$ cat src/rtl/mem_responder.sv
// Word-addressed memory slave with a ready/valid style request handshake, a
// programmable read latency, and range/conflict error reporting.
module mem_responder #(
    parameter int ADDR_W      = 8,
    parameter int DATA_W      = 8,
    parameter int DEPTH       = 256,
    parameter int WAIT_CYCLES = 1
) (
    input  logic              clk,
    input  logic              reset,
    input  logic              read_mem,
    input  logic              write_mem,
    input  logic [ADDR_W-1:0] addr,
    input  logic [DATA_W-1:0] wdata,
    input  logic              load_en,
    input  logic [ADDR_W-1:0] load_addr,
    input  logic [DATA_W-1:0] load_data,
    output logic              ready,
    output logic [DATA_W-1:0] rdata,
    output logic              rdata_valid,
    output logic              write_ack,
    output logic              err
);

    localparam int              IDX_W   = (DEPTH > 1) ? $clog2(DEPTH) : 1;
    localparam logic [ADDR_W:0] DEPTH_L = (ADDR_W + 1)'(DEPTH);
    localparam logic [3:0]      WAIT_L  = 4'(WAIT_CYCLES);

    typedef enum logic [1:0] {S_IDLE, S_WAIT, S_RESP} state_t;

    logic [DATA_W-1:0] r_mem [DEPTH];

    state_t            r_state, w_nextState;
    logic [3:0]        r_cnt, w_nextCnt;
    logic [ADDR_W-1:0] r_addr, w_nextAddr;
    logic [DATA_W-1:0] r_rdata, w_nextRdata;
    logic              r_valid, r_ack, r_err;
    logic              w_nextValid, w_nextAck, w_nextErr;
    logic              w_memWe;
    logic [ADDR_W-1:0] w_memWAddr;
    logic [DATA_W-1:0] w_memWData;
    logic [ADDR_W-1:0] w_rdAddr;
    logic              w_rdOk, w_reqOk, w_loadOk;
    logic [DATA_W-1:0] w_rdWord;

    // In IDLE a zero-latency read uses the live address; later it uses the latched one.
    assign w_rdAddr = (r_state == S_IDLE) ? addr : r_addr;
    assign w_rdOk   = {1'b0, w_rdAddr} < DEPTH_L;
    assign w_reqOk  = {1'b0, addr} < DEPTH_L;
    assign w_loadOk = {1'b0, load_addr} < DEPTH_L;
    assign w_rdWord = w_rdOk ? r_mem[w_rdAddr[IDX_W-1:0]] : '0;

    always_comb begin
        w_nextState = r_state;
        w_nextCnt   = r_cnt;
        w_nextAddr  = r_addr;
        w_nextRdata = r_rdata;
        w_nextValid = 1'b0;
        w_nextAck   = 1'b0;
        w_nextErr   = 1'b0;
        w_memWe     = 1'b0;
        w_memWAddr  = addr;
        w_memWData  = wdata;
        case (r_state)
            S_IDLE: begin
                if (load_en) begin
                    w_memWe    = w_loadOk;
                    w_memWAddr = load_addr;
                    w_memWData = load_data;
                end else if (read_mem && write_mem) begin
                    w_nextErr = 1'b1;
                end else if (write_mem) begin
                    w_memWe   = w_reqOk;
                    w_nextAck = w_reqOk;
                    w_nextErr = !w_reqOk;
                end else if (read_mem) begin
                    w_nextAddr = addr;
                    if (WAIT_CYCLES == 0) begin
                        w_nextState = S_RESP;
                        w_nextRdata = w_rdWord;
                        w_nextValid = 1'b1;
                        w_nextErr   = !w_rdOk;
                    end else begin
                        w_nextState = S_WAIT;
                        w_nextCnt   = WAIT_L;
                    end
                end
            end
            S_WAIT: begin
                if (r_cnt <= 4'd1) begin
                    w_nextState = S_RESP;
                    w_nextCnt   = 4'd0;
                    w_nextRdata = w_rdWord;
                    w_nextValid = 1'b1;
                    w_nextErr   = !w_rdOk;
                end else begin
                    w_nextCnt = r_cnt - 4'd1;
                end
            end
            S_RESP:  w_nextState = S_IDLE;
            default: w_nextState = S_IDLE;
        endcase
    end

    always_ff @(posedge clk) begin
        if (reset) begin
            r_state <= S_IDLE;
            r_cnt   <= 4'd0;
            r_addr  <= '0;
            r_rdata <= '0;
            r_valid <= 1'b0;
            r_ack   <= 1'b0;
            r_err   <= 1'b0;
        end else begin
            r_state <= w_nextState;
            r_cnt   <= w_nextCnt;
            r_addr  <= w_nextAddr;
            r_rdata <= w_nextRdata;
            r_valid <= w_nextValid;
            r_ack   <= w_nextAck;
            r_err   <= w_nextErr;
        end
    end

    // Storage survives reset, but nothing is written on a reset edge.
    always_ff @(posedge clk) begin
        if (!reset && w_memWe) begin
            r_mem[w_memWAddr[IDX_W-1:0]] <= w_memWData;
        end
    end

    assign ready       = (r_state == S_IDLE);
    assign rdata       = r_rdata;
    assign rdata_valid = r_valid;
    assign write_ack   = r_ack;
    assign err         = r_err;

endmodule
$ cat config.mk
export PLATFORM = asap7
export DESIGN_NAME = mem_responder
export DESIGN_NICKNAME = d
export VERILOG_FILES = /design/src/rtl/mem_responder.sv
export SDC_FILE = /design/constraint.sdc
export NUM_CORES = 2
export LEC_CHECK = 0
export ABC_CLOCK_PERIOD_IN_PS = 425
export BUFFER_PORTS_ARGS = -buffer_cell BUFx2_ASAP7_75t_R
export CAP_MARGIN = 10
export CORE_ASPECT_RATIO = 1.25
export CORE_UTILIZATION = 63
export CORNER = BC
export CTS_CLUSTER_SIZE = 12
export DETAILED_ROUTE_END_ITERATION = 10
export PLACE_DENSITY = 0.92
export SYNTH_ARGS = -nofsm -noshare
export SYNTH_HDL_FRONTEND = slang
export SYNTH_SLANG_ARGS = --single-unit
$ cat constraint.sdc
# times in ps, capacitances in fF
create_clock -name clk -period 425 [get_ports clk]
set_input_delay 21.25 -clock clk [delete_from_list [all_inputs] [get_ports clk]]
set_output_delay 21.25 -clock clk [all_outputs]
set_load 5 [all_outputs]
==> flow_summary.rst <==
.. list-table::
   :header-rows: 1

   * - Metric
     - Value
   * - Upper clock frequency limit
     - 2315 MHz
   * - Antenna-violating nets left
     - 0
   * - Maximum number of pins on one net before global-route repair
     - 102
   * - Post-synth net total
     - 11.00k
   * - Starting utilization of the core area
     - 0.6336
   * - Wire length on M3
     - 19.19 mm
   * - Library cell used as clock root buffer
     - BUFx16f
   * - Via Count
     - ~110k
   * - Status
     - finished, violations left
   * - Placeable Area
     - between 2000 and 2500 µm²
   * - Minimum clock period after layout
     - about 430 ps
   * - Post-Route Utilization
     - 0.6669
   * - Library cell appearing most often on the critical path
     - BUFx6f
   * - Critical path peak fanout
     - 65
   * - Endpoint class of the critical path
     - flip-flop
   * - Reg2reg setup slack
     - -7 ps
   * - Routed wire length per instance
     - around 3.5 µm
   * - Crit path buf inv count
     - 3
   * - Critical path arrival
     - 525 ps
   * - Number of max-capacitance violations reported
     - 0
   * - # H-tree levels
     - 4
   * - Failing checks
     - setup timing
   * - Number of violations reported at the end of detailed-routing iteration 0
     - roughly 2.8k
   * - Transition time at the pin with the least slew margin
     - roughly 280 ps
   * - Count of nets after finishing
     - 10.67k
   * - M4 WL
     - 7.244 mm
   * - Placer Congestion
     - approximately 0.65
   * - Sequential cell area fraction in the yosys report
     - 0.4157
   * - Relative area change from synthesis to final layout
     - 5.248%
   * - Post-Synthesis Mean Instance Area
     - 0.1327 µm²
   * - Crit path largest cell delay
     - 45 ps
   * - Placed wire-length estimate
     - 25.14 mm
   * - Post-layout worst setup margin
     - -6.952 ps
   * - Worst setup skew after layout
     - between 10 and 15 ps
   * - Critical path class
     - flip-flop to flip-flop
   * - Antenna cells
     - 0
   * - CTS Buf Count
     - 198
   * - Crit-path leading delay family
     - simple AND/OR/NAND/NOR gates
   * - Worst VDD drop
     - around 0.010 V
   * - FP Rows
     - 198
   * - Total global routing track utilization
     - 0.1807
   * - Number of distinct standard cells referenced by the synthesized netlist
     - 41
   * - Count of boundary I/O pins
     - between 40 and 50
   * - Wire length after detailed routing
     - 39.39 mm
   * - Worst path required time
     - ~520 ps
   * - Cells after synthesis
     - approximately 11k
   * - Kind of start point of the critical path
     - flip-flop
   * - Cells along the critical path
     - NAND2x2 > BUFx6f > NAND2x2 > BUFx6f > BUFx6f > AND3x1 > AOI211x1 > OR3x1 > AO22x1 > OA211x2 > OR5x1 > OA211x2
   * - Die W
     - 44.97 µm
   * - Flop and latch count out of synthesis
     - 2073
   * - CP max-delay cell
     - DFFHQNx1
   * - Setup repair after global routing missed its margin
     - no
   * - Buffers from clock root to sink, at most
     - 4
   * - Clock latency of the later-clocked register in the worst-skew pair
     - 100 ps
   * - Final cycle utilization of the critical path
     - 1.016
   * - Number of warnings issued by yosys
     - 1
   * - Post-detailed-route DRC marker count
     - 0
   * - Worst rel slew slack
     - 0.1362
   * - Wire length on M2
     - around 10 mm
   * - Final Hold Fails
     - 0
   * - Number of vias per cell after detailed routing
     - 9.677
   * - Worst slack at placement
     - 30.02 ps
   * - Hold crit path type
     - input port to flip-flop
   * - Clock sink count
     - 2073
   * - Number of search-and-repair iterations in the first detailed-routing pass
     - 5
   * - Leak pwr
     - 1077 nW
   * - Final setup violation count
     - 2
   * - First-pass GRT wire length
     - 56.82 mm
   * - Setup fix buffers added after clock tree synthesis
     - 0
   * - Cell area after technology mapping
     - 1454 µm²
   * - I/O Buffers
     - 48
   * - Vert. Die Dim
     - roughly 56 µm
   * - Worst Hold Margin
     - approximately 22 ps
   * - Die area
     - 2506 µm²
   * - Share of cells above drive strength 1
     - 0.3119
   * - Overflow left after global routing
     - 0
   * - TritonCTS clock tree
     - done
   * - Pwr Density
     - 13390 nW/µm²
   * - Final slew viol count
     - 0
   * - Number of global-route vias before repair
     - 95.33k
   * - CTS clock-pin slew for the worst setup and hold paths
     - 10 ps
-- placed cells by master (no fill, tap or decap), types with 32 or more instances in the layout --
| master | instances |
|---|---|
| BUFx2 | 161 |
| OAI21x1 | 66 |
| AND2x2 | 88 |
| OA21x2 | 2137 |
| NAND2x1 | 2316 |
| OA211x2 | 163 |
| AO21x1 | 482 |
| OR3x1 | 130 |
| OA33x2 | 34 |
| AOI21x1 | 70 |
| OR5x1 | 53 |
| BUFx6f | 143 |
| BUFx3 | 258 |
| AO33x2 | 35 |
| DFFHQNx1 | 2072 |
| OA22x2 | 32 |
| OAI22x1 | 110 |
| NOR2x1 | 33 |
| AOI211x1 | 371 |
| AO221x1 | 34 |
| AND3x1 | 1098 |
| OR4x1 | 201 |
| BUFx24 | 186 |
| INVx1 | 219 |
-- metrics by stage --
step | std cells | cell area (µm²) | setup TNS, ps | power [W]
6_report | 11130 | 1531 | -9.960 | 0.02049
5_1_grt | 11130 | 1531 | 0 | 0.02074
4_1_cts | 11130 | 1530 | 0 | 0.02037
3_5_place_dp | 10810 | 1435 | 0 | 0.01152
3_3_place_gp | 10810 | 1435 | 0 | 0.01148
2_1_floorplan | 10960 | 1454 | 0 | 0.01104
-- cells by family after synthesis --
logic type / share of synthesized area
simple gates: 0.2432
compound gates: 0.2781
buf+inv: 0.06306
flops: 0.4157
-- path summary, 6_finish.rpt --
kind / end / cells after the start / start
setup / recovery: rdata[6] / 12 / r_state[0]
setup reg to reg: rdata[6] / 12 / r_state[0]
hold reg to reg: r_mem[79][3] / 1 / r_mem[79][3]
hold / removal: r_mem[194][6] / 6 / load_addr[0]
-- report_power, final --
group	internal (W)	switching [W]
logic	0.00134	0.00157
clock network	0.00616	0.00292
registers	0.00817	0.000333
-- timing repair --
| action | CTS | global route |
|---|---|---|
| resized for setup | 0 | 2 |
| hold endpoints to repair | 231 | 0 |
| setup endpoints to repair | 0 | 2 |
| hold buffers | 112 | 0 |
-- area by class of cell --
type / count / area, µm²
Clock buffer: 203 / 86.24
Clock inverter: 5 / 0.7290
Fill cell: 9020 / 764.5
Inverter: 222 / 9.783
Multi-Input combinational cell: 7569 / 758.7
Sequential cell: 2073 / 604.5
Tap cell: 496 / 14.46
Timing Repair Buffer: 564 / 56.16
-- worst reg2reg max path, stage delays in order, from the launching register on --
cell,delay (ps)
DFFHQNx1,45
NAND2x2,13
BUFx6f,27
NAND2x2,26
BUFx6f,26
BUFx6f,25
AND3x1,101
AOI211x1,9
OR3x1,32
AO22x1,27
OA211x2,28
OR5x1,40
OA211x2,27
-- state kept, by name, indices dropped and copies added (netlist names) --
register	flops
write_ack	1
r_mem	2048
err	1
rdata	8
r_state	2
rdata_valid	1
r_cnt	4
r_addr	8
-- synthesized netlist by cell type, drive strengths merged --
cell type	instances	share of area
AO31	5	0.00080
OA22	32	0.0032
AND2	93	0.0056
AO21	490	0.029
NOR3	1	0.00011
OA33	34	0.0034
AOI22	2	0.00020
AO221	36	0.0036
OR3	130	0.0078
AOI221	1	0.00014
OA211	163	0.013
NAND2	2322	0.14
AOI21	70	0.0056
OAI21	66	0.0053
OA221	2	0.00032
INV	222	0.0067
DFFHQN	2073	0.42
OA31	8	0.0012
BUF	1095	0.056
OA222	3	0.00036
OR5	53	0.0043
OAI22	110	0.011
NOR2	33	0.0020
AO33	35	0.0035
AND5	4	0.00032
AO32	19	0.0015
AND4	29	0.0020
AO211	2	0.00032
AOI211	371	0.045
AND3	1098	0.066
OA21	2137	0.15
NAND3	4	0.00044
AO22	4	0.00036
OR4	202	0.014
OR2	10	0.00060
-- per-layer routing --
layer / up-vias / track usage / share of wire
M1: 37390 / - / -
M2: 57550 / 0.3649 / 0.26
M3: 11030 / 0.3742 / 0.49
M4: 1642 / 0.07349 / 0.18
M5: 102 / 0.06958 / 0.062
M6: 16 / 0.003414 / 0.0038
M7: - / 0.002220 / 0.0014
Power figures use the tool's default switching activity.
